This run uses the ASAP7 PDK with modified .lib files. The gates' delay, capacitance and power values were changed, so the results differ from those of the original ASAP7. The other PDK files (.lef, .gds, wire RC) are unchanged.

**src/rtl/alu_ctrl_pkg.sv**
```systemverilog
// -----------------------------------------------------------------------------
// alu_ctrl_pkg
// Shared definitions for the ALU sequencing controller: ALU op-code values,
// bit positions inside the 4-bit ALU flag vector {V, Z, C, N}, and the
// controller FSM state encoding.
// -----------------------------------------------------------------------------
package alu_ctrl_pkg;

  // ALU operation codes
  localparam logic [2:0] OP_ADD = 3'b000;
  localparam logic [2:0] OP_SUB = 3'b001;
  localparam logic [2:0] OP_AND = 3'b010;
  localparam logic [2:0] OP_OR  = 3'b011;
  localparam logic [2:0] OP_XOR = 3'b100;
  localparam logic [2:0] OP_NOT = 3'b101;
  localparam logic [2:0] OP_SHL = 3'b110;
  localparam logic [2:0] OP_SHR = 3'b111;

  // Positions inside the ALU flag vector
  localparam int FLAG_N = 0;
  localparam int FLAG_C = 1;
  localparam int FLAG_Z = 2;
  localparam int FLAG_V = 3;

  // Controller FSM states
  typedef enum logic [1:0] {
    ST_IDLE = 2'd0,
    ST_EXEC = 2'd1,
    ST_RESP = 2'd2
  } state_t;

endpackage : alu_ctrl_pkg

```
**src/rtl/alu_ctrl_regfile.sv**
```systemverilog
// -----------------------------------------------------------------------------
// alu_ctrl_regfile
// NREG x WIDTH general register file for the ALU controller.
// Two combinational read ports, one synchronous write port, all entries
// cleared by the asynchronous active-low reset.
//
// Ports:
//   clk, rst_n            clock / async active-low reset
//   we, waddr, wdata      write port (takes effect on the rising edge)
//   raddr_a -> rdata_a    read port A (combinational)
//   raddr_b -> rdata_b    read port B (combinational)
// -----------------------------------------------------------------------------
module alu_ctrl_regfile #(
  parameter int WIDTH = 8,
  parameter int NREG  = 4,
  parameter int AW    = $clog2(NREG)
) (
  input  logic             clk,
  input  logic             rst_n,
  input  logic             we,
  input  logic [AW-1:0]    waddr,
  input  logic [WIDTH-1:0] wdata,
  input  logic [AW-1:0]    raddr_a,
  output logic [WIDTH-1:0] rdata_a,
  input  logic [AW-1:0]    raddr_b,
  output logic [WIDTH-1:0] rdata_b
);

  logic [WIDTH-1:0] regs [NREG];

  // NOTE: the array is built from flops, not a RAM macro, so every entry can
  // be cleared by the async reset; a RAM-inferred array would need this loop
  // removed and an explicit init sequence instead.
  always_ff @(posedge clk or negedge rst_n) begin
    if (!rst_n) begin
      for (int i = 0; i < NREG; i++) begin
        regs[i] <= '0;
      end
    end else if (we) begin
      // NOTE: non-blocking so a same-cycle read sees the pre-edge value,
      // which matches the flop behaviour in simulation and silicon.
      regs[waddr] <= wdata;
    end
  end

  assign rdata_a = regs[raddr_a];
  assign rdata_b = regs[raddr_b];

endmodule : alu_ctrl_regfile

```
**src/rtl/alu_ctrl.sv**
```systemverilog
// -----------------------------------------------------------------------------
// alu_ctrl
// Sequencing initiator for an external combinational ALU. Accepts a
// register-transfer command, reads operands from the local register file,
// presents them to the ALU for one cycle, writes the ALU result back and
// returns result + raw ALU flags over a valid/ready response channel.
//
// Optional feature macro: ALU_CTRL_SAT_EN
//   When defined, ADD/SUB results that overflow (flag V set) are replaced by
//   the signed saturation limit chosen by the sign of operand A. Flags are
//   always passed through unmodified.
//
// Ports:
//   clk, rst_n                        clock / async active-low reset
//   cmd_valid/cmd_ready               command handshake
//   cmd_op, cmd_dst, cmd_src_a,
//   cmd_src_b, cmd_use_imm, cmd_imm   command fields
//   alu_a, alu_b, alu_op              registered ALU operand/op drive
//   alu_x, alu_flag                   ALU result and flags {V,Z,C,N}
//   rsp_valid/rsp_ready               response handshake
//   rsp_data, rsp_flag                written-back value and raw ALU flags
// -----------------------------------------------------------------------------
module alu_ctrl
  import alu_ctrl_pkg::*;
#(
  parameter  int WIDTH = 8,
  parameter  int NREG  = 4,
  localparam int AW    = $clog2(NREG)
) (
  input  logic             clk,
  input  logic             rst_n,
  input  logic             cmd_valid,
  output logic             cmd_ready,
  input  logic [2:0]       cmd_op,
  input  logic [AW-1:0]    cmd_dst,
  input  logic [AW-1:0]    cmd_src_a,
  input  logic [AW-1:0]    cmd_src_b,
  input  logic             cmd_use_imm,
  input  logic [WIDTH-1:0] cmd_imm,
  output logic [WIDTH-1:0] alu_a,
  output logic [WIDTH-1:0] alu_b,
  output logic [2:0]       alu_op,
  input  logic [WIDTH-1:0] alu_x,
  input  logic [3:0]       alu_flag,
  output logic             rsp_valid,
  input  logic             rsp_ready,
  output logic [WIDTH-1:0] rsp_data,
  output logic [3:0]       rsp_flag
);

  state_t           state;
  logic [AW-1:0]    dst_q;
  logic [WIDTH-1:0] rd_a;
  logic [WIDTH-1:0] rd_b;
  logic [WIDTH-1:0] wb_data;
  logic             wb_en;

  // Writeback happens on the edge that leaves EXEC; an async reset during
  // EXEC wipes the state before that edge, so the write never lands.
  assign wb_en = (state == ST_EXEC);

  alu_ctrl_regfile #(
    .WIDTH (WIDTH),
    .NREG  (NREG),
    .AW    (AW)
  ) u_regfile (
    .clk     (clk),
    .rst_n   (rst_n),
    .we      (wb_en),
    .waddr   (dst_q),
    .wdata   (wb_data),
    .raddr_a (cmd_src_a),
    .rdata_a (rd_a),
    .raddr_b (cmd_src_b),
    .rdata_b (rd_b)
  );

  // Value that is both written back and returned on rsp_data.
  // NOTE: the default assignment first keeps this block free of latches
  // whichever way the macro is set.
  always_comb begin
    wb_data = alu_x;
`ifdef ALU_CTRL_SAT_EN
    if (((alu_op == OP_ADD) || (alu_op == OP_SUB)) && alu_flag[FLAG_V]) begin
      // Overflow direction follows the sign of A: positive A can only
      // overflow upward, negative A only downward.
      wb_data = alu_a[WIDTH-1] ? {1'b1, {(WIDTH-1){1'b0}}}
                               : {1'b0, {(WIDTH-1){1'b1}}};
    end
`endif
  end

  // Single-process FSM; cmd_ready and rsp_valid are registered so they are
  // glitch-free and, by construction, never high together.
  always_ff @(posedge clk or negedge rst_n) begin
    if (!rst_n) begin
      state     <= ST_IDLE;
      cmd_ready <= 1'b1;
      rsp_valid <= 1'b0;
      alu_a     <= '0;
      alu_b     <= '0;
      alu_op    <= '0;
      dst_q     <= '0;
      rsp_data  <= '0;
      rsp_flag  <= '0;
    end else begin
      case (state)
        ST_IDLE: begin
          if (cmd_valid) begin
            // cmd_ready is 1 throughout IDLE, so cmd_valid alone is the
            // handshake here. Operands are read now; alu_* then hold their
            // values until the next acceptance.
            alu_a     <= rd_a;
            alu_b     <= cmd_use_imm ? cmd_imm : rd_b;
            alu_op    <= cmd_op;
            dst_q     <= cmd_dst;
            cmd_ready <= 1'b0;
            state     <= ST_EXEC;
          end
        end
        ST_EXEC: begin
          rsp_data  <= wb_data;
          rsp_flag  <= alu_flag;
          rsp_valid <= 1'b1;
          state     <= ST_RESP;
        end
        ST_RESP: begin
          if (rsp_ready) begin
            rsp_valid <= 1'b0;
            cmd_ready <= 1'b1;
            state     <= ST_IDLE;
          end
        end
        default: begin
          rsp_valid <= 1'b0;
          cmd_ready <= 1'b1;
          state     <= ST_IDLE;
        end
      endcase
    end
  end

endmodule : alu_ctrl

```
**config.mk**
```make
export PLATFORM = asap7
export DESIGN_NAME = alu_ctrl
export DESIGN_NICKNAME = d
export VERILOG_FILES = /design/src/rtl/alu_ctrl_pkg.sv /design/src/rtl/alu_ctrl_regfile.sv /design/src/rtl/alu_ctrl.sv
export SDC_FILE = /design/constraint.sdc
export NUM_CORES = 1
export LEC_CHECK = 0
export BC_NLDM_LIB_FILES = /design/modified/asap7sc7p5t_AO_RVT_FF_nldm_211120.lib /design/modified/asap7sc7p5t_INVBUF_RVT_FF_nldm_220122.lib /design/modified/asap7sc7p5t_OA_RVT_FF_nldm_211120.lib /design/modified/asap7sc7p5t_SIMPLE_RVT_FF_nldm_211120.lib /design/modified/asap7sc7p5t_SEQ_RVT_FF_nldm_220123.lib
export BUFFER_PORTS_ARGS = -buffer_cell BUFx2_ASAP7_75t_R
export CAP_MARGIN = 30
export CORE_MARGIN = 0.5
export CORE_UTILIZATION = 60
export CORNER = BC
export CTS_CLUSTER_DIAMETER = 25
export DETAILED_ROUTE_END_ITERATION = 8
export GPL_TIMING_DRIVEN = 1
export HOLD_SLACK_MARGIN = 12.0
export PLACE_DENSITY = 0.89
export SETUP_SLACK_MARGIN = 50.0
export SYNTH_ARGS = -nofsm -noshare
export SYNTH_HDL_FRONTEND = slang
export SYNTH_SLANG_ARGS = --single-unit
```
**constraint.sdc**
```tcl
# times in ps, capacitances in fF
create_clock -name clk -period 555 [get_ports clk]
set_input_delay 27.75 -clock clk [delete_from_list [all_inputs] [get_ports clk]]
set_output_delay 27.75 -clock clk [all_outputs]
set_load 2 [all_outputs]
```
**asap7_excerpts/config.mk**
```make
# Excerpt of asap7/config.mk
# A value set with ?= is a default, which the design's own settings replace.
export DONT_USE_CELLS          = *x1p*_ASAP7* *xp*_ASAP7*
export DONT_USE_CELLS          += SDF* ICG*
export PLACE_DENSITY ?= 0.60
export MIN_ROUTING_LAYER       ?= M2
export MIN_CLK_ROUTING_LAYER   ?= M4
export MAX_ROUTING_LAYER       ?= M7
```
**asap7_excerpts/tech.lef**
```lef
# Excerpt of asap7/lef/asap7_tech_1x_201209.lef
LAYER M1
  TYPE ROUTING ;
  DIRECTION VERTICAL ;
  PITCH 0.036 ;
  WIDTH 0.018 ;
END M1
LAYER M2
  TYPE ROUTING ;
  DIRECTION HORIZONTAL ;
  WIDTH 0.018 ;
  PITCH 0.045 0.036 ;
END M2
LAYER M3
  TYPE ROUTING ;
  DIRECTION VERTICAL ;
  PITCH 0.036 ;
  WIDTH 0.018 ;
END M3
LAYER M4
  TYPE ROUTING ;
  DIRECTION HORIZONTAL ;
  PITCH 0.048 ;
  WIDTH 0.024 ;
END M4
LAYER M5
  TYPE ROUTING ;
  DIRECTION VERTICAL ;
  PITCH 0.048 ;
  WIDTH 0.024 ;
END M5
LAYER M6
  TYPE ROUTING ;
  DIRECTION HORIZONTAL ;
  PITCH 0.064 ;
  WIDTH 0.032 ;
END M6
LAYER M7
  TYPE ROUTING ;
  DIRECTION VERTICAL ;
  PITCH 0.064 ;
  WIDTH 0.032 ;
  TYPE ROUTING ;
  DIRECTION VERTICAL ;
END M7
# Excerpt of asap7/lef/asap7sc7p5t_28_R_1x_220121a.lef
SITE asap7sc7p5t
  CLASS CORE ;
  SIZE 0.054 BY 0.270 ;
END asap7sc7p5t
```
**asap7_excerpts/setRC.tcl**
```tcl
# Excerpt of asap7/setRC.tcl
# kohm/um and fF/um, for estimates until the routed wires are extracted.
set_layer_rc -layer M2 -resistance 4.62311E-02 -capacitance 1.84542E-01
set_layer_rc -layer M3 -resistance 3.63251E-02 -capacitance 1.53955E-01
set_layer_rc -layer M4 -resistance 2.03083E-02 -capacitance 1.89434E-01
set_layer_rc -layer M5 -resistance 1.93005E-02 -capacitance 1.71593E-01
set_layer_rc -layer M6 -resistance 1.18619E-02 -capacitance 1.76146E-01
set_layer_rc -layer M7 -resistance 1.25311E-02 -capacitance 1.47030E-01
set_wire_rc -signal -resistance 3.23151E-02 -capacitance 1.73323E-01
set_wire_rc -clock -resistance 5.13971E-02 -capacitance 1.44549E-01
```
**asap7_excerpts/modified/cells.lib**
```liberty
/* modified .lib: these are not the original PDK's values */
/* Excerpt of the modified library that the flow read. Cells: for some kinds of gate, the type with
   the most instances after synthesis of run 1. Some cells of the worst setup path after synthesis
   of run 1 are included. Some of that path's arcs have their delay table, with only the index
   points near the path's slews and loads. Where several tables fit an arc's edges, the slowest sets
   its delay; tables that set no delay on this path are left out. Further tables are examples, with
   their first few index points only. Units and nominal conditions, the same in each file, are given
   once. Everything else is left out. */
/* /design/modified/asap7sc7p5t_AO_RVT_FF_nldm_211120.lib (modified) */
library (asap7sc7p5t_AO_RVT_FF_nldm_211120) {
  delay_model : table_lookup;
  capacitive_load_unit (1,ff);
  leakage_power_unit : "1pW";
  time_unit : "1ps";
  voltage_unit : "1V";
  nom_voltage : 0.77;
  lu_table_template (delay_template_7x7_x1) {
    variable_1 : input_net_transition;
    variable_2 : total_output_net_capacitance;
  }
  cell (AO21x1_ASAP7_75t_R) {
    area : 0.08748;
    leakage_power () {
      value : 65.6121;
    }
    pin (Y) {
      direction : output;
      function : "(A1 * A2) + (B)";
    }
    pin (A1) {
      direction : input;
      capacitance : 0.595208;
    }
    pin (A2) {
      direction : input;
      capacitance : 0.608806;
    }
    pin (B) {
      direction : input;
      capacitance : 0.609084;
    }
  }
  cell (AO21x2_ASAP7_75t_R) {
    area : 0.10206;
    pin (Y) {
      direction : output;
      function : "(A1 * A2) + (B)";
      timing () {
        related_pin : "B";
        timing_sense : positive_unate;
        timing_type : combinational;
        when : "(!A1 * A2)";
        cell_fall (delay_template_7x7_x1) {
          index_1 ("5, 10");
          index_2 ("1.44, 2.88");
          values ( \
            "21.996, 25.001", \
            "23.3597, 26.3751" \
          );
        }
      }
    }
    pin (A1) {
      direction : input;
      capacitance : 0.59485;
    }
    pin (A2) {
      direction : input;
      capacitance : 0.610136;
    }
    pin (B) {
      direction : input;
      capacitance : 0.610379;
    }
  }
}
/* /design/modified/asap7sc7p5t_INVBUF_RVT_FF_nldm_220122.lib (modified) */
library (asap7sc7p5t_INVBUF_RVT_FF_nldm_211120) {
  lu_table_template (delay_template_7x7_x1) {
    variable_1 : input_net_transition;
    variable_2 : total_output_net_capacitance;
  }
  cell (BUFx12f_ASAP7_75t_R) {
    area : 0.26244;
    pin (Y) {
      direction : output;
      function : "A";
      timing () {
        related_pin : "A";
        timing_sense : positive_unate;
        timing_type : combinational;
        cell_rise (delay_template_7x7_x1) {
          index_1 ("10, 20, 40");
          index_2 ("5.76, 11.52");
          values ( \
            "22.1945, 25.2928", \
            "26.3498, 29.4839", \
            "32.0445, 35.2307" \
          );
        }
      }
    }
    pin (A) {
      direction : input;
      capacitance : 2.54971;
    }
  }
  cell (BUFx3_ASAP7_75t_R) {
    area : 0.08748;
    leakage_power () {
      value : 199.611;
    }
    pin (Y) {
      direction : output;
      function : "A";
    }
    pin (A) {
      direction : input;
      capacitance : 0.679643;
    }
  }
  cell (BUFx6f_ASAP7_75t_R) {
    area : 0.1458;
    pin (Y) {
      direction : output;
      function : "A";
      timing () {
        related_pin : "A";
        timing_sense : positive_unate;
        timing_type : combinational;
        cell_rise (delay_template_7x7_x1) {
          index_1 ("10, 20, 40, 80");
          index_2 ("5.76, 11.52, 23.04");
          values ( \
            "24.1237, 28.9867, 37.993", \
            "28.3902, 33.2742, 42.3352", \
            "34.2704, 39.2769, 48.3346", \
            "41.9668, 47.1404, 56.2124" \
          );
        }
      }
    }
    pin (A) {
      direction : input;
      capacitance : 1.3065;
    }
  }
  cell (INVx1_ASAP7_75t_R) {
    area : 0.04374;
    leakage_power () {
      value : 53.4906;
    }
    pin (Y) {
      direction : output;
      function : "!A";
    }
    pin (A) {
      direction : input;
      capacitance : 0.492276;
    }
  }
  cell (INVx2_ASAP7_75t_R) {
    area : 0.05832;
    pin (Y) {
      direction : output;
      function : "!A";
      timing () {
        related_pin : "A";
        timing_sense : negative_unate;
        timing_type : combinational;
        cell_rise (delay_template_7x7_x1) {
          index_1 ("20, 40");
          index_2 ("1.44, 2.88");
          values ( \
            "9.91074, 13.5155", \
            "13.1736, 17.9413" \
          );
        }
      }
    }
    pin (A) {
      direction : input;
      capacitance : 0.950724;
    }
  }
}
/* /design/modified/asap7sc7p5t_OA_RVT_FF_nldm_211120.lib (modified) */
library (asap7sc7p5t_OA_RVT_FF_nldm_211120) {
  lu_table_template (delay_template_7x7_x1) {
    variable_1 : input_net_transition;
    variable_2 : total_output_net_capacitance;
  }
  power_lut_template (power_template_7x7_x1) {
    variable_1 : input_transition_time;
    variable_2 : total_output_net_capacitance;
  }
  cell (OA211x2_ASAP7_75t_R) {
    area : 0.11664;
    leakage_power () {
      value : 150.522;
    }
    pin (Y) {
      direction : output;
      function : "(A1 * B * C) + (A2 * B * C)";
      timing () {
        related_pin : "A1";
        timing_sense : positive_unate;
        timing_type : combinational;
        cell_rise (delay_template_7x7_x1) {
          index_1 ("5, 10, 20");
          index_2 ("1.44, 2.88, 5.76");
          values ( \
            "17.8103, 20.464, 24.847", \
            "19.1164, 21.6821, 26.0861", \
            "21.6311, 24.2591, 28.6466" \
          );
        }
      }
      internal_power () {
        related_pin : "C";
        when : "(!A1 * A2 * B)";
        rise_power (power_template_7x7_x1) {
          index_1 ("5, 10");
          index_2 ("1.44, 2.88, 5.76");
          values ( \
            "0.193497, 0.198555, 0.206341", \
            "0.191702, 0.19659, 0.204442" \
          );
        }
      }
    }
    pin (A1) {
      direction : input;
      capacitance : 0.416698;
    }
    pin (A2) {
      direction : input;
      capacitance : 0.439223;
    }
    pin (B) {
      direction : input;
      capacitance : 0.336503;
    }
    pin (C) {
      direction : input;
      capacitance : 0.344391;
    }
  }
}
/* /design/modified/asap7sc7p5t_SIMPLE_RVT_FF_nldm_211120.lib (modified) */
library (asap7sc7p5t_SIMPLE_RVT_FF_nldm_250407) {
  lu_table_template (delay_template_7x7) {
    variable_1 : input_net_transition;
    variable_2 : total_output_net_capacitance;
  }
  power_lut_template (power_template_7x7) {
    variable_1 : input_transition_time;
    variable_2 : total_output_net_capacitance;
  }
  cell (AND2x2_ASAP7_75t_R) {
    area : 0.08748;
    cell_leakage_power : 107.84;
    leakage_power () {
      value : 107.84;
    }
    pin (Y) {
      direction : output;
      function : "(A * B)";
    }
    pin (A) {
      direction : input;
      capacitance : 0.458077;
    }
    pin (B) {
      direction : input;
      capacitance : 0.467379;
    }
  }
  cell (AND4x1_ASAP7_75t_R) {
    area : 0.10206;
    pin (Y) {
      direction : output;
      function : "(A * B * C * D)";
      timing () {
        related_pin : "D";
        timing_sense : positive_unate;
        timing_type : combinational;
        cell_rise (delay_template_7x7) {
          index_1 ("10, 20, 40");
          index_2 ("0.72, 1.44, 2.88");
          values ( \
            "35.6415, 40.2854, 48.0714", \
            "37.3161, 41.9593, 49.7393", \
            "39.6282, 44.3864, 52.2946" \
          );
        }
      }
    }
    pin (A) {
      direction : input;
      capacitance : 0.532648;
    }
    pin (B) {
      direction : input;
      capacitance : 0.497226;
    }
    pin (C) {
      direction : input;
      capacitance : 0.49581;
    }
    pin (D) {
      direction : input;
      capacitance : 0.510345;
    }
  }
  cell (NAND2x1_ASAP7_75t_R) {
    area : 0.08748;
    cell_leakage_power : 56.9578;
    leakage_power () {
      value : 56.9578;
    }
    pin (Y) {
      direction : output;
      function : "(!A) + (!B)";
      timing () {
        related_pin : "A";
        timing_sense : negative_unate;
        timing_type : combinational;
        cell_rise (delay_template_7x7) {
          index_1 ("5, 10");
          index_2 ("0.72, 1.44");
          values ( \
            "8.91818, 11.2208", \
            "10.8031, 13.1194" \
          );
        }
      }
      internal_power () {
        related_pin : "B";
        rise_power (power_template_7x7) {
          index_1 ("5, 10");
          index_2 ("0.72, 1.44");
          values ( \
            "0.165755, 0.181224", \
            "0.151178, 0.164599" \
          );
        }
      }
    }
    pin (A) {
      direction : input;
      capacitance : 0.873974;
    }
    pin (B) {
      direction : input;
      capacitance : 0.875246;
    }
  }
  cell (NOR2x1_ASAP7_75t_R) {
    area : 0.08748;
    cell_leakage_power : 40.3682;
    leakage_power () {
      value : 40.3682;
    }
    pin (Y) {
      direction : output;
      function : "(!A * !B)";
      timing () {
        related_pin : "B";
        timing_sense : negative_unate;
        timing_type : combinational;
        cell_fall (delay_template_7x7) {
          index_1 ("10, 20, 40");
          index_2 ("0.72, 1.44");
          values ( \
            "6.59718, 8.43726", \
            "8.19357, 10.6266", \
            "10.3381, 13.5007" \
          );
        }
      }
    }
    pin (A) {
      direction : input;
      capacitance : 1.06765;
    }
    pin (B) {
      direction : input;
      capacitance : 1.08211;
    }
  }
  cell (OR3x1_ASAP7_75t_R) {
    area : 0.08748;
    cell_leakage_power : 56.0612;
    leakage_power () {
      value : 56.0612;
    }
    pin (Y) {
      direction : output;
      function : "(A) + (B) + (C)";
      timing () {
        related_pin : "A";
        timing_sense : positive_unate;
        timing_type : combinational;
        cell_rise (delay_template_7x7) {
          index_1 ("5, 10, 20");
          index_2 ("0.72, 1.44");
          values ( \
            "9.08683, 10.9802", \
            "10.3669, 12.2626", \
            "12.1154, 14.0384" \
          );
        }
      }
    }
    pin (A) {
      direction : input;
      capacitance : 0.653695;
    }
    pin (B) {
      direction : input;
      capacitance : 0.613187;
    }
    pin (C) {
      direction : input;
      capacitance : 0.646268;
    }
  }
  cell (TIEHIx1_ASAP7_75t_R) {
    area : 0.04374;
    cell_leakage_power : 1.04646;
    leakage_power () {
      value : 1.04646;
    }
    pin (H) {
      direction : output;
      function : "1";
    }
  }
}
/* /design/modified/asap7sc7p5t_SEQ_RVT_FF_nldm_220123.lib (modified) */
library (asap7sc7p5t_SEQ_RVT_FF_nldm_220123) {
  lu_table_template (delay_template_7x7) {
    variable_1 : input_net_transition;
    variable_2 : total_output_net_capacitance;
  }
  power_lut_template (passive_power_template_7x1) {
    variable_1 : input_transition_time;
  }
  cell (DFFASRHQNx1_ASAP7_75t_R) {
    area : 0.37908;
    leakage_power () {
      value : 223.085;
    }
    pin (QN) {
      direction : output;
      function : "IQN";
      timing () {
        related_pin : "CLK";
        timing_sense : non_unate;
        timing_type : rising_edge;
        cell_fall (delay_template_7x7) {
          index_1 ("5, 10, 20");
          index_2 ("2.88, 5.76, 11.52");
          values ( \
            "43.4836, 52.4426, 66.8909", \
            "44.9139, 53.8702, 68.3179", \
            "47.5222, 56.4789, 70.9241" \
          );
        }
      }
    }
    pin (CLK) {
      direction : input;
      capacitance : 0.437742;
      internal_power () {
        when : "(!D * !RESETN * !SETN * !QN)";
        rise_power (passive_power_template_7x1) {
          index_1 ("5, 10");
          values ( \
            "0.20739, 0.204389" \
          );
        }
      }
    }
    pin (D) {
      direction : input;
      capacitance : 0.542383;
    }
    pin (RESETN) {
      direction : input;
      capacitance : 0.698531;
    }
    pin (SETN) {
      direction : input;
      capacitance : 1.01308;
    }
    ff (IQN,IQNN) {
      clear : "!SETN";
      clocked_on : "CLK";
      next_state : "!D";
      preset : "!RESETN";
    }
  }
}
```
The following results are with the modified .lib, not the original.
# Yosys cells after proc, flatten, opt, wreduce, memory -nomap -nowiden

Cells that the tools add are included.

Reductions and logical operators: 6
Mux-type cells: 18
Eq/ne operators: 4
$lt $le $gt $ge: 4
Bitwise logic cells: 5

Operators with widths:

| kind                 | count |
|---|---|
| $mux W8              | 6 |
| $bmux W8 S2          | 2 |
| $bwmux W32           | 1 |
| $demux W8 S2         | 1 |
| $ge A3 B3 Y1 const B | 3 |
| $not A2 Y3           | 3 |
| $pmux W1 S3          | 2 |
| $pmux W2 S3          | 1 |
| $reduce_and A2 Y1    | 3 |
| $mux W2              | 2 |
| $ne A2 B2 Y1 const B | 2 |
| $lt A3 B1 Y1 const B | 1 |
| $mux W1              | 3 |
| $reduce_and A3 Y1    | 1 |
| $eq A2 B1 Y1 const B | 1 |
| $eq A2 B2 Y1 const B | 1 |
| $logic_not A2 Y1     | 1 |
| $not A1 Y1           | 2 |
| $logic_and A1 B1 Y1  | 1 |

Input bits: 34
Word-level logic and storage cells: 50
Output and inout bits: 33
Register bits after elaboration: 69

# Logic depth before layout (Yosys ltp)

Gate-level depths: netlist of run 1.

Depth after elaboration: 6
Depth in mapped cells: 6
Depth with buffers taken out: 5

# Hierarchy

A second synthesis of run 1 with hierarchy kept.

Cell total of the unflattened synthesis: 408
Area, all modules: 54.048 um2

Modules (own cells, without submodules):

| module           | instances | cells each | seq. area each (um2) | area each (um2) |
|---|---|---|---|---|
| alu_ctrl_regfile | 1         | 233        | 12.131               | 29.073 |
| alu_ctrl         | 1         | 175        | 14.026               | 24.976 |

# Least setup slack after synthesis of run 1

No wires, ideal clock.

Path kind: reg-to-reg
From: register state[0]
To: register u_regfile.regs[29] (netlist name)
Path slack: 357.9 ps
Clock period less this slack: 197.1 ps
Required time: 549.9 ps
Cell stages (with the launch flop): 7
Data arrival time: 192.0 ps
Path through: DFFASRHQNx1 -> INVx2 -> AND4x1 -> BUFx6f -> BUFx12f -> NOR2x1 -> AO21x2

Word-level cells in the longest chain between the ends: 1

RTL lines:

| item                            | RTL line               | RTL |
|---|---|---|
| from (decl)                     | alu_ctrl.sv:51         | `state_t state;` |
| from (signal assigned)          | alu_ctrl.sv:97         | `state <= ST_IDLE;` |
| from (signal assigned)          | alu_ctrl.sv:118        | `state <= ST_EXEC;` |
| from (signal assigned)          | alu_ctrl.sv:125        | `state <= ST_RESP;` |
| $eq A2 B1 Y1                    | alu_ctrl.sv:60         | `assign wb_en = (state == ST_EXEC);` |
| to (signal, indexed assignment) | alu_ctrl_regfile.sv:42 | `regs[waddr] <= wdata;` |
| to (decl)                       | alu_ctrl_regfile.sv:29 | `logic [WIDTH-1:0] regs [NREG];` |

Every way passes these cells.
A chain may end at the register's enable or synchronous reset.

# Worst setup path after layout of run 1

From: register state[0]
To: register alu_op[1]

Word-level cells in the longest chain between the ends: 2

RTL lines:

| item                        | RTL line        | RTL |
|---|---|---|
| $logic_not A2 Y1            | alu_ctrl.sv:107 | `case (state)` |
| $reduce_and A2 Y1 (no line) | --              |  |
| to (signal assigned)        | alu_ctrl.sv:115 | `alu_op <= cmd_op;` |
| to (decl)                   | alu_ctrl.sv:42  | `output logic [2:0] alu_op,` |

Every way passes these cells.

# Cells and area after synthesis of run 1, for the excerpt's cell types

Cells by type:

| cell            | count | total area (um2) |
|---|---|---|
| DFFASRHQNx1     | 69    | 26.157 |
| INVx1           | 64    | 2.799 |
| NAND2x1         | 56    | 4.899 |
| OA211x2         | 40    | 4.666 |
| AO21x1          | 23    | 2.012 |
| NOR2x1          | 20    | 1.750 |
| OR3x1           | 18    | 1.575 |
| BUFx3           | 16    | 1.400 |
| AND2x2          | 6     | 0.525 |
| AO21x2          | 2     | 0.204 |
| INVx2           | 2     | 0.117 |
| BUFx12f         | 1     | 0.262 |
| BUFx6f          | 1     | 0.146 |
| AND4x1          | 1     | 0.102 |
| TIEHIx1         | 1     | 0.044 |
| other types (5) | 59    | 5.701 |
| all cells       | 379   | 52.357 |

# Worst setup path after synthesis of run 1, arc by arc

No wires, ideal clock.

Path kind: reg-to-reg
Clock arrival at the launching flip-flop: 0.0 ps

Arc by arc:

| cell        | timing arc | edges        | input slew (ps) | output load (fF) | cell delay (ps) | output arrival (ps) |
|---|---|---|---|---|---|---|
| DFFASRHQNx1 | CLK to QN  | rise to fall | 0.0             | 4.72             | 47.8            | 47.8 |
| INVx2       | A to Y     | fall to rise | 33.1            | 2.65             | 15.7            | 63.5 |
| AND4x1      | D to Y     | rise to rise | 18.9            | 1.31             | 40.9            | 104.4 |
| BUFx6f      | A to Y     | rise to rise | 22.8            | 9.04             | 32.0            | 136.4 |
| BUFx12f     | A to Y     | rise to rise | 21.4            | 7.04             | 27.4            | 163.8 |
| NOR2x1      | B to Y     | rise to fall | 13.6            | 0.61             | 6.9             | 170.7 |
| AO21x2      | B to Y     | fall to fall | 9.5             | 0.54             | 21.3            | 192.0 |

Data arrival time: 192.0 ps
Required time: 549.9 ps
Path slack: 357.9 ps

The following results are with the modified .lib, not the original.
==> results.py, run 1 <==
metrics = {
    "layout": {
        "drive_gt1_share_pct": 39.78,
        "instances_no_fill": 626,
        "fillers": 422,
        "n_antenna_cell": 0,
        "syn_to_final_growth_pct": 24.17,
        "fin_nets": 587,
    },
    "sta": {
        "holdWs_ps": 14.57,
        "worst_pin_slew_ps": 166.2,
        "max_freq_mhz": 3258,
        "post-route-period-util_pct": 55.30,
        "rsz0062_at_grt": "no",
        "finalSetupViolCount": 0,
        "setup_tns_ps": 0,
        "slew_headroom_pct": 48.05,
        "worst_clock_skew_ps": 6.313,
        "hold_violations": 0,
        "min_period_ps": 306.9,
        "slew_viol_final": 0,
    },
    "cts": {
        "cts_root_buf": "BUFx2",
        "clock_latency_ps": 78,
        "cts_tree": "done",
        "cts_buffer_depth": 2,
        "cts.sinks": 69,
        "cts_htree_levels": 3,
        "cts_made_buffers": 9,
        "post-cts-setup-buffers": 0,
        "clk_pin_slew_worst_paths_ps": 37,
    },
    "drt": {
        "routed_wirelength_um": 970,
        "route.m3.wl_um": 477,
        "drt_iter0_drc": 166,
        "wl_m2_um": 364,
        "dr.pass1.iters": 4,
        "num_vias": 3910,
        "avgViaCountPerCell": 6.246,
        "m4_length_um": 104,
        "wl_per_cell_um": 1.550,
        "postRouteAntennaNets": 0,
        "route.detailed.drc": 0,
    },
    "worst_setup_path": {
        "cp.arrival_ps": 375,
        "cp-startpoint": "state[0]$_DFFE_PN0P_",
        "r2r_end": "alu_op[1]$_DFFE_PN0P_",
        "rr_worst_depth": 5,
        "critPathKind": "register to register",
        "cp_max_fo": 31,
        "timing.rr.start": "state[0]$_DFFE_PN0P_",
        "cp-end-kind": "register",
        "rrSetupSlack_ps": 248,
        "cp-start-kind": "register",
        "crit_path_top_delay_cell": "INVx1",
        "crit_end": "alu_op[1]$_DFFE_PN0P_",
        "cp.required_ps": 623,
        "max_stage_delay_ps": 89,
        "crit_chain": "INVx2 -> OR3x1 -> INVx1 -> AND2x2 -> AO21x1",
    },
    "floorplan": {
        "dieArea_um2": 106.9,
        "io_pins": 67,
        "die_h_um": 10.34,
        "die_x_um": 10.34,
        "initial_core_util_pct": 61.41,
        "coreArea_um2": 85.26,
        "row_count": 34,
    },
    "synth": {
        "synth_cells": 379,
        "synth_top_area_share_pct": 49.96,
        "synthAdderAreaFrac_pct": 0,
        "synth_area_leaders": "DFFASRHQNx1 (50%), NAND2x1 (9.4%), OA211x2 (8.9%)",
        "synth_comb_area_leader": "compound AO/OA/AOI/OAI gates",
        "synth_common_cells": "DFFASRHQNx1 (69), INVx1 (64), NAND2x1 (56), OA211x2 (40), OA21x2 (34)",
        "yosysWarningCount": 1,
        "ys_seq_area_share_pct": 49.96,
        "synth-simple-area-share_pct": 19.05,
        "yosys.cell_count.top_type": "DFFASRHQNx1",
        "synth_area_leader_cell": "DFFASRHQNx1",
        "ys_ff_latch": 69,
        "synthArstFlopShare_pct": 100.0,
        "synth.avg_cell_area_um2": 0.1381,
        "synth-xor-area-share_pct": 0,
        "synth_compound_area_share_pct": 20.22,
        "synth_area_um2": 52.36,
        "synth_cell_types": 20,
        "synth_flop_cell": "DFFASRHQNx1",
    },
    "hold_path": {
        "hold_class": "input pin to register",
        "worstHoldStart": "cmd_op[1]",
    },
    "flow_run": {
        "cap_violations": 0,
    },
    "global_route": {
        "grt_pass1_wl_mm": 1.638,
        "grt_start_max_net_pins": 48,
        "grt-ovfl-total": 0,
        "grt_pass1_vias": 3650,
        "track_usage_pct": 11.58,
    },
    "placement": {
        "dp.cells": 552,
        "gp_congestion": 0.5537,
        "portBuffers": 66,
        "hpwlAfterDp_um": 659.6,
    },
    "power": {
        "ir_drop_mv": 2.680,
        "p_leak_nw": 35.45,
        "power.density_nw_per_um2": 10890,
    },
    "run_status": {
        "status": "finished clean",
    },
}
-- logic make-up (layout without fill, tap and decap cells) --
| family | after synthesis | in the layout |
|---|---|---|
| compound gates | 101 | 101 |
| buf+inv | 96 | 207 |
| flops | 69 | 69 |
| other cells | 1 | 69 |
| simple gates | 112 | 112 |
-- report_power, final --
part | internal [W] | switching (W)
registers | 0.000203 | 0.0000677
logic | 0.000176 | 0.000180
clock network | 0.0000226 | 0.0000596
total | 0.000401 | 0.000307
-- stage by stage --
stage	utilization (%)	worst slack, ps	power, W	cell area, um^2
finish	76.25	248.1	0.0007083	65.01
global route	76.25	236.3	0.0007391	65.01
CTS	76.08	253.6	0.0007056	64.87
detailed placement	69.82	257.6	0.0006066	59.53
global placement	69.82	263.3	0.0005961	59.53
floorplan	-	357.9	0.0005523	55.33
-- final cells by class --
class	count	area, um^2	share of cell area, %
Sequential cell	69	26.16	40.23
Tap cell	68	1.983	3.050
Clock inverter	6	0.4228	0.6504
Tie cell	69	3.018	4.642
Timing Repair Buffer	125	9.127	14.04
Inverter	66	2.916	4.485
Clock buffer	10	0.8311	1.278
Multi-Input combinational cell	213	20.56	31.62
-- what timing repair did --
item | 4_1_cts | 5_1_grt
hold buffers | 56 | 2
endpoints found under the hold margin | 82 | 2
resized for setup | 0 | 0
-- worst min path at each step --
stage,to,depth (start not counted)
floorplan,cmd_ready$_DFFE_PN1P_,0
global placement,rsp_valid$_DFFE_PN0P_,1
global route,alu_op[1]$_DFFE_PN0P_,4
detailed placement,rsp_valid$_DFFE_PN0P_,1
CTS,dst_q[1]$_DFFE_PN0P_,4
finish,alu_op[1]$_DFFE_PN0P_,4
-- routing by layer --
layer  up-vias  track usage, %  part of all wire [%]
M1        1505               -                     -
M2        2076           28.84                    38
M3         290           22.68                    49
M4          39           2.249                    11
M5           0           3.502                   2.5
M6           0               0                     0
M7           -               0                     0
-- cell usage in the layout, fill, tap and decap left out, drive strengths merged, types with 6 or more instances in the layout --
master	n
BUF	135
INV	72
DFFASRHQN	69
TIEHI	69
NAND2	56
OA211	40
OA21	34
AO21	25
NOR2	20
OR3	18
OR4	11
AND2	6
-- worst max-delay path: cells and delay by family, from the launching register on --
| kind | cells | cell delay, ps |
|---|---|---|
| buffers and inverters | 2 | 105 |
| flip-flops | 1 | 58 |
| AND/OR/NAND/NOR | 2 | 116 |
| AO/OA/AOI/OAI | 1 | 15 |
-- sequential cells by signal, summed over array words and instances, names as in the netlist --
name            cells
rsp_data            8
state               2
dst_q               2
alu_op              3
u_regfile.regs     32
cmd_ready           1
rsp_valid           1
alu_b               8
rsp_flag            4
alu_a               8
Power figures use the tool's default switching activity.
==> run 2: changes to the inputs <==
--- a/config.mk
+++ b/config.mk
@@ -5,17 +5,18 @@
 export SDC_FILE = /design/constraint.sdc
 export NUM_CORES = 1
 export LEC_CHECK = 0
+export ABC_AREA = 1
 export BC_NLDM_LIB_FILES = /design/modified/asap7sc7p5t_AO_RVT_FF_nldm_211120.lib /design/modified/asap7sc7p5t_INVBUF_RVT_FF_nldm_220122.lib /design/modified/asap7sc7p5t_OA_RVT_FF_nldm_211120.lib /design/modified/asap7sc7p5t_SIMPLE_RVT_FF_nldm_211120.lib /design/modified/asap7sc7p5t_SEQ_RVT_FF_nldm_220123.lib
 export BUFFER_PORTS_ARGS = -buffer_cell BUFx2_ASAP7_75t_R
 export CAP_MARGIN = 30
 export CORE_MARGIN = 0.5
-export CORE_UTILIZATION = 60
+export CORE_UTILIZATION = 52
 export CORNER = BC
 export CTS_CLUSTER_DIAMETER = 25
 export DETAILED_ROUTE_END_ITERATION = 8
 export GPL_TIMING_DRIVEN = 1
 export HOLD_SLACK_MARGIN = 12.0
-export PLACE_DENSITY = 0.89
+export PLACE_DENSITY = 0.82
 export SETUP_SLACK_MARGIN = 50.0
 export SYNTH_ARGS = -nofsm -noshare
 export SYNTH_HDL_FRONTEND = slang
==> constraint.sdc (replaced) <==
# times in ps, capacitances in fF
create_clock -name clk -period 260 [get_ports clk]
set_input_delay 13 -clock clk [delete_from_list [all_inputs] [get_ports clk]]
set_output_delay 13 -clock clk [all_outputs]
set_load 2 [all_outputs]
The following results are with the modified .lib, not the original.
==> results.py, run 2 <==
metrics = {
    "run_status": {
        "status": "finished clean",
    },
    "cts": {
        "cts_buffer_depth": 2,
        "post-cts-setup-buffers": 0,
        "clk_pin_slew_worst_paths_ps": 30,
        "cts_root_buf": "BUFx4",
        "cts.sinks": 69,
        "clock_latency_ps": 83,
        "cts_tree": "done",
        "cts_made_buffers": 9,
        "cts_htree_levels": 3,
    },
    "worst_setup_path": {
        "critPathKind": "register to register",
        "cp-end-kind": "register",
        "cp-startpoint": "state[0]$_DFFE_PN0P_",
        "cp-start-kind": "register",
        "cp_max_fo": 27,
        "cp.required_ps": 329,
        "cp.arrival_ps": 268,
        "timing.rr.start": "state[0]$_DFFE_PN0P_",
    },
    "power": {
        "swShare_pct": 48.34,
        "ir_drop_mv": 9.269,
        "switching_power_w": 0.0008347,
        "p_clk_share_pct": 16.1,
        "power.density_nw_per_um2": 22060,
        "p_seq_share_pct": 32.7,
        "power.internal_w": 0.0008920,
        "total_power_w": 0.001727,
        "p_leak_nw": 44.44,
        "p_comb_share_pct": 51.2,
    },
    "layout": {
        "layout_common_cells": "BUFx2 (178), OAI21x1 (105), INVx1 (88)",
        "fin_nets": 714,
        "regMostFlops": "u_regfile.regs",
        "n_antenna_cell": 0,
        "syn_to_final_growth_pct": 31.21,
        "mostFrequentLayoutCell": "BUFx2",
        "drive_gt1_share_pct": 33.72,
        "largest_register_ffs": 32,
    },
    "synth": {
        "synthArstFlopShare_pct": 100.0,
        "synth_area_leader_cell": "DFFASRHQNx1",
        "synth_flop_cell": "DFFASRHQNx1",
        "synth_cells": 442,
        "synth_common_cells": "OAI21x1 (105), INVx1 (88), DFFASRHQNx1 (69), NOR2x1 (64), NAND2x1 (40)",
        "synth_area_um2": 59.65,
        "synth.avg_cell_area_um2": 0.1349,
        "ys_seq_area_share_pct": 43.85,
        "synth_area_leaders": "DFFASRHQNx1 (44%), OAI21x1 (21%), NOR2x1 (9.4%)",
        "synth_cell_types": 22,
        "ys_ff_latch": 69,
        "yosysWarningCount": 1,
        "synth_top_area_share_pct": 43.85,
        "yosys.cell_count.top_type": "OAI21x1",
    },
    "floorplan": {
        "dieArea_um2": 137.1,
        "io_pins": 67,
        "coreArea_um2": 112.0,
        "die_h_um": 11.71,
        "die_x_um": 11.71,
        "initial_core_util_pct": 53.25,
        "row_count": 39,
    },
    "placement": {
        "hpwlAfterDp_um": 840.3,
        "gp_congestion": 0.5710,
        "portBuffers": 66,
    },
    "sta": {
        "slew_viol_final": 0,
        "worst_clock_skew_ps": 5.759,
        "finalSetupViolCount": 0,
        "rsz0062_at_grt": "no",
        "setup_tns_ps": 0,
        "post-route-period-util_pct": 76.52,
        "max_freq_mhz": 5026,
        "worst_pin_slew_ps": 144.1,
        "min_period_ps": 199.0,
        "slew_headroom_pct": 54.96,
        "hold_violations": 0,
    },
    "drt": {
        "drt_iter0_drc": 68,
        "dr.pass1.iters": 3,
        "wl_per_cell_um": 1.564,
        "num_vias": 4484,
        "routed_wirelength_mm": 1.193,
        "route.detailed.drc": 0,
        "postRouteAntennaNets": 0,
        "avgViaCountPerCell": 5.877,
    },
    "global_route": {
        "grt_pass1_vias": 4427,
        "grt-ovfl-total": 0,
        "grt_pass1_wl_mm": 1.995,
        "track_usage_pct": 11.37,
        "grt_start_max_net_pins": 30,
    },
    "hold_path": {
        "hold_class": "input pin to register",
        "worstHoldStart": "alu_x[3]",
    },
    "flow_run": {
        "cap_violations": 0,
    },
}
## run 2: cell types whose count changed after synthesis, moves of 6 or more
cell,before,now
OR3x1,18,0
OR4x1,11,2
OA211x2,40,0
OAI21x1,1,105
INVx1,64,88
NOR2x1,20,64
OA21x2,34,18
BUFx3,16,5
AO21x1,23,17
NAND2x1,56,40
## run 2: kinds of logic after synthesis
group | count (synthesis) | share of synthesized area, %
buffers and inverters | 116 | 12.32
flip-flops | 69 | 43.85
other | 1 | 0.07333
AO/OA/AOI/OAI | 140 | 26.11
AND/OR/NAND/NOR | 116 | 17.65
## run 2: cell type report
type | count | area, um^2
clock buffers | 11 | 1.793
fillers | 564 | 33.75
inverters | 93 | 4.228
flip-flops and latches | 69 | 26.16
multi-input cells | 256 | 26.10
well taps | 78 | 2.274
clock inverters | 5 | 1.196
tie cells | 69 | 3.018
repair buffers | 182 | 13.50
## run 2: per-stage QoR
| step | utilization [%] | cells | cell area, um^2 | setup WS [ps] | hold slack [ps] |
|---|---|---|---|---|---|
| 6_report | 69.87 | 763 | 78.27 | 61.05 | 12.03 |
| 5_1_grt | 69.87 | 763 | 78.27 | 53.74 | 12.23 |
| 3_3_place_gp | 59.91 | 635 | 67.11 | 76.13 | 35.79 |
| 4_1_cts | 69.80 | 762 | 78.19 | 64.27 | 12.32 |
| 2_1_floorplan | - | 510 | 62.62 | 84.95 | -10.99 |
| 3_5_place_dp | 59.91 | 635 | 67.11 | 70.36 | 35.99 |
## run 2: per-layer routing
layer,GRT usage (%),vias up,wire [um],share of wire [%]
M4,3.062,32,122,10
M2,25.59,2433,417,35
M1,-,1763,-,-
M3,24.45,256,631,53
M5,2.340,0,21,1.8
M6,0,0,0,0
M7,0,-,0,0
## run 2: power groups by stage
stage / Combinational, W / Sequential (W) / Clock (W)
floorplan: 0.000710 / 0.000548 / 0
global placement: 0.000820 / 0.000567 / 0
detailed placement: 0.000838 / 0.000570 / 0
CTS: 0.000885 / 0.000563 / 0.000278
global route: 0.000941 / 0.000576 / 0.000291
finish: 0.000885 / 0.000564 / 0.000278
## run 2: critical path, cell delays in order (launching register included)
cell and delay, ps:
DFFASRHQNx1 54, NAND2x1 19, NOR2x2 34, INVx5 36, NAND2x1 17, OA21x2 16
## run 2: timing repair
action / in CTS / in global routing
hold endpoints to repair: 88 / 1
gates resized for setup: 0 / 0
hold buffers: 111 / 1
## run 2: path summary, 6_finish.rpt
| kind | to | slack (ps) | cells after the start |
|---|---|---|---|
| hold reg to reg | alu_op[2]$_DFFE_PN0P_ | 45 | 2 |
| max in group asynchronous | cmd_ready$_DFFE_PN1P_ | 177 | 4 |
| min in group asynchronous | alu_a[4]$_DFFE_PN0P_ | 16 | 4 |
| setup / recovery | alu_op[1]$_DFFE_PN0P_ | 61 | 5 |
| hold / removal | rsp_data[3]$_DFFE_PN0P_ | 12 | 6 |
| setup reg to reg | alu_op[1]$_DFFE_PN0P_ | 61 | 5 |
==> run 3: changes to the inputs <==
--- a/config.mk
+++ b/config.mk
@@ -10,13 +10,13 @@
 export BUFFER_PORTS_ARGS = -buffer_cell BUFx2_ASAP7_75t_R
 export CAP_MARGIN = 30
 export CORE_MARGIN = 0.5
-export CORE_UTILIZATION = 52
+export CORE_UTILIZATION = 58
 export CORNER = BC
 export CTS_CLUSTER_DIAMETER = 25
 export DETAILED_ROUTE_END_ITERATION = 8
 export GPL_TIMING_DRIVEN = 1
 export HOLD_SLACK_MARGIN = 12.0
-export PLACE_DENSITY = 0.82
+export PLACE_DENSITY = 0.86
 export SETUP_SLACK_MARGIN = 50.0
 export SYNTH_ARGS = -nofsm -noshare
 export SYNTH_HDL_FRONTEND = slang
==> constraint.sdc (replaced) <==
# times in ps, capacitances in fF
create_clock -name clk -period 187 [get_ports clk]
set_input_delay 9.35 -clock clk [delete_from_list [all_inputs] [get_ports clk]]
set_output_delay 9.35 -clock clk [all_outputs]
set_load 2 [all_outputs]
The following results are with the modified .lib, not the original.
==> results.py, run 3 (same netlist as run 2, synthesis figures left out) <==
metrics = {
    "worst_setup_path": {
        "cp-end-kind": "register",
        "cp-startpoint": "state[1]$_DFFE_PN0P_",
        "critPathKind": "register to register",
        "timing.rr.start": "state[1]$_DFFE_PN0P_",
        "cp_max_fo": 5,
        "cp.required_ps": 255,
        "cp.arrival_ps": 248,
        "cp-start-kind": "register",
    },
    "sta": {
        "setup_tns_ps": 0,
        "rsz0062_at_grt": "yes",
        "max_freq_mhz": 5552,
        "fin_ws_ps": 6.893,
        "slew_headroom_pct": 53.26,
        "post-route-period-util_pct": 96.31,
        "finalSetupViolCount": 0,
        "hold_violations": 0,
        "worst_pin_slew_ps": 149.6,
        "worst_clock_skew_ps": 7.810,
        "min_period_ps": 180.1,
        "slew_viol_final": 0,
    },
    "floorplan": {
        "die_x_um": 11.14,
        "coreArea_um2": 100.9,
        "die_h_um": 11.14,
        "dieArea_um2": 124.1,
        "io_pins": 67,
        "row_count": 37,
        "initial_core_util_pct": 59.13,
    },
    "cts": {
        "cts_tree": "done",
        "clk_pin_slew_worst_paths_ps": 41,
        "cts.sinks": 69,
        "cts_htree_levels": 3,
        "cts_made_buffers": 9,
        "cts_buffer_depth": 2,
        "cts_root_buf": "BUFx2",
        "clock_latency_ps": 83,
    },
    "drt": {
        "num_vias": 5125,
        "wl_per_cell_um": 1.859,
        "avgViaCountPerCell": 6.227,
        "drt_iter0_drc": 37,
        "dr.pass1.iters": 3,
        "route.detailed.drc": 0,
        "postRouteAntennaNets": 0,
        "routed_wirelength_mm": 1.530,
    },
    "layout": {
        "syn_to_final_growth_pct": 46.83,
        "n_antenna_cell": 0,
        "mostFrequentLayoutCell": "BUFx2",
        "fin_nets": 778,
        "regMostFlops": "u_regfile.regs",
        "largest_register_ffs": 32,
        "layout_common_cells": "BUFx2 (164), OAI21x1 (105), DFFASRHQNx1 (69), TIEHIx1 (69), NOR2x1 (65)",
        "drive_gt1_share_pct": 47.00,
        "fillers": 349,
    },
    "global_route": {
        "grt-ovfl-total": 0,
        "track_usage_pct": 15.22,
        "grt_pass1_wl_mm": 2.343,
        "grt_start_max_net_pins": 27,
        "grt_pass1_vias": 4851,
    },
    "placement": {
        "portBuffers": 66,
        "detailedPlace.worstSlack_ps": 7.585,
        "hpwlAfterDp_um": 800.5,
        "gp_congestion": 0.5981,
    },
    "flow_run": {
        "cap_violations": 0,
    },
    "hold_path": {
        "hold_class": "input pin to register",
        "worstHoldStart": "cmd_use_imm",
    },
    "power": {
        "ir_drop_mv": 11.59,
        "power.density_nw_per_um2": 31820,
        "p_leak_nw": 58.38,
    },
    "run_status": {
        "status": "finished clean",
    },
}
run 3: cell types whose count changed in the layout (fill, tap and decap cells not counted), sizes merged:
cell,delta
INV,+5
CKINVDC,-3
OR2,+3
NOR2,+1
BUF,+58
run 3: metrics by stage:
step / total power [W] / std cells / util, % / cell area, um^2 / hold slack [ps]
after global routing: 0.002889 / 823 / 86.82 / 87.58 / 20.44
after detailed placement: 0.001992 / 637 / 67.77 / 68.37 / 32.51
after floorplan: 0.001795 / 510 / - / 63.63 / -14.64
after CTS: 0.002664 / 810 / 85.27 / 86.02 / 16.41
after global placement: 0.001961 / 637 / 67.77 / 68.37 / 32.11
final: 0.002787 / 823 / 86.82 / 87.58 / 21.38
run 3: worst max-delay path, cell delays in order, from the launching register on:
cell and delay (ps):
DFFASRHQNx1 59, NAND2x2 25, NOR2x2 22, BUFx6f 34, OAI21x1 7, OA21x2 15
run 3: metal layers:
layer,vias up,GRT usage (%),wire (um)
M4,58,3.372,182
M6,0,0,0
M7,-,0,0
M5,0,3.621,33
M1,1895,-,-
M2,2734,32.13,452
M3,438,34.51,861
run 3: what timing repair did:
item / CTS / global route
setup buffers: 27 / 13
hold buffers: 122 / 0
setup endpoints to repair: 99 / 100
endpoints found under the hold margin: 118 / 0
pin swaps: 17 / 13
gates resized for setup: 115 / 9
gates cloned: 8 / 0
run 3: final cells by class:
cell class | count | area (um^2) | share of cell area (%)
clock inverters | 4 | 0.3645 | 0.4162
inverters | 93 | 4.739 | 5.410
repair inverters | 3 | 0.3208 | 0.3662
multi-input cells | 260 | 28.29 | 32.30
clock buffers | 12 | 1.443 | 1.648
tie cells | 69 | 3.018 | 3.446
repair buffers | 239 | 21.10 | 24.09
well taps | 74 | 2.158 | 2.464
flip-flops and latches | 69 | 26.16 | 29.87
run 3: where the power goes:
group          leakage (nW)  switching [W]  internal, W  total, W
registers              9.58       0.000211     0.000604  0.000815
clock network          2.22       0.000197     0.000123  0.000320
logic                  46.6       0.000951     0.000700   0.00165
run 3: path summary, 6_finish.rpt:
check,endpoint,cells after the start,slack (ps)
setup / recovery,alu_a[6]$_DFFE_PN0P_,5,7
setup reg to reg,alu_a[6]$_DFFE_PN0P_,5,7
max in group asynchronous,cmd_ready$_DFFE_PN1P_,5,102
hold reg to reg,rsp_valid$_DFFE_PN0P_,2,49
hold / removal,alu_b[6]$_DFFE_PN0P_,5,21
min in group asynchronous,alu_a[7]$_DFFE_PN0P_,5,22
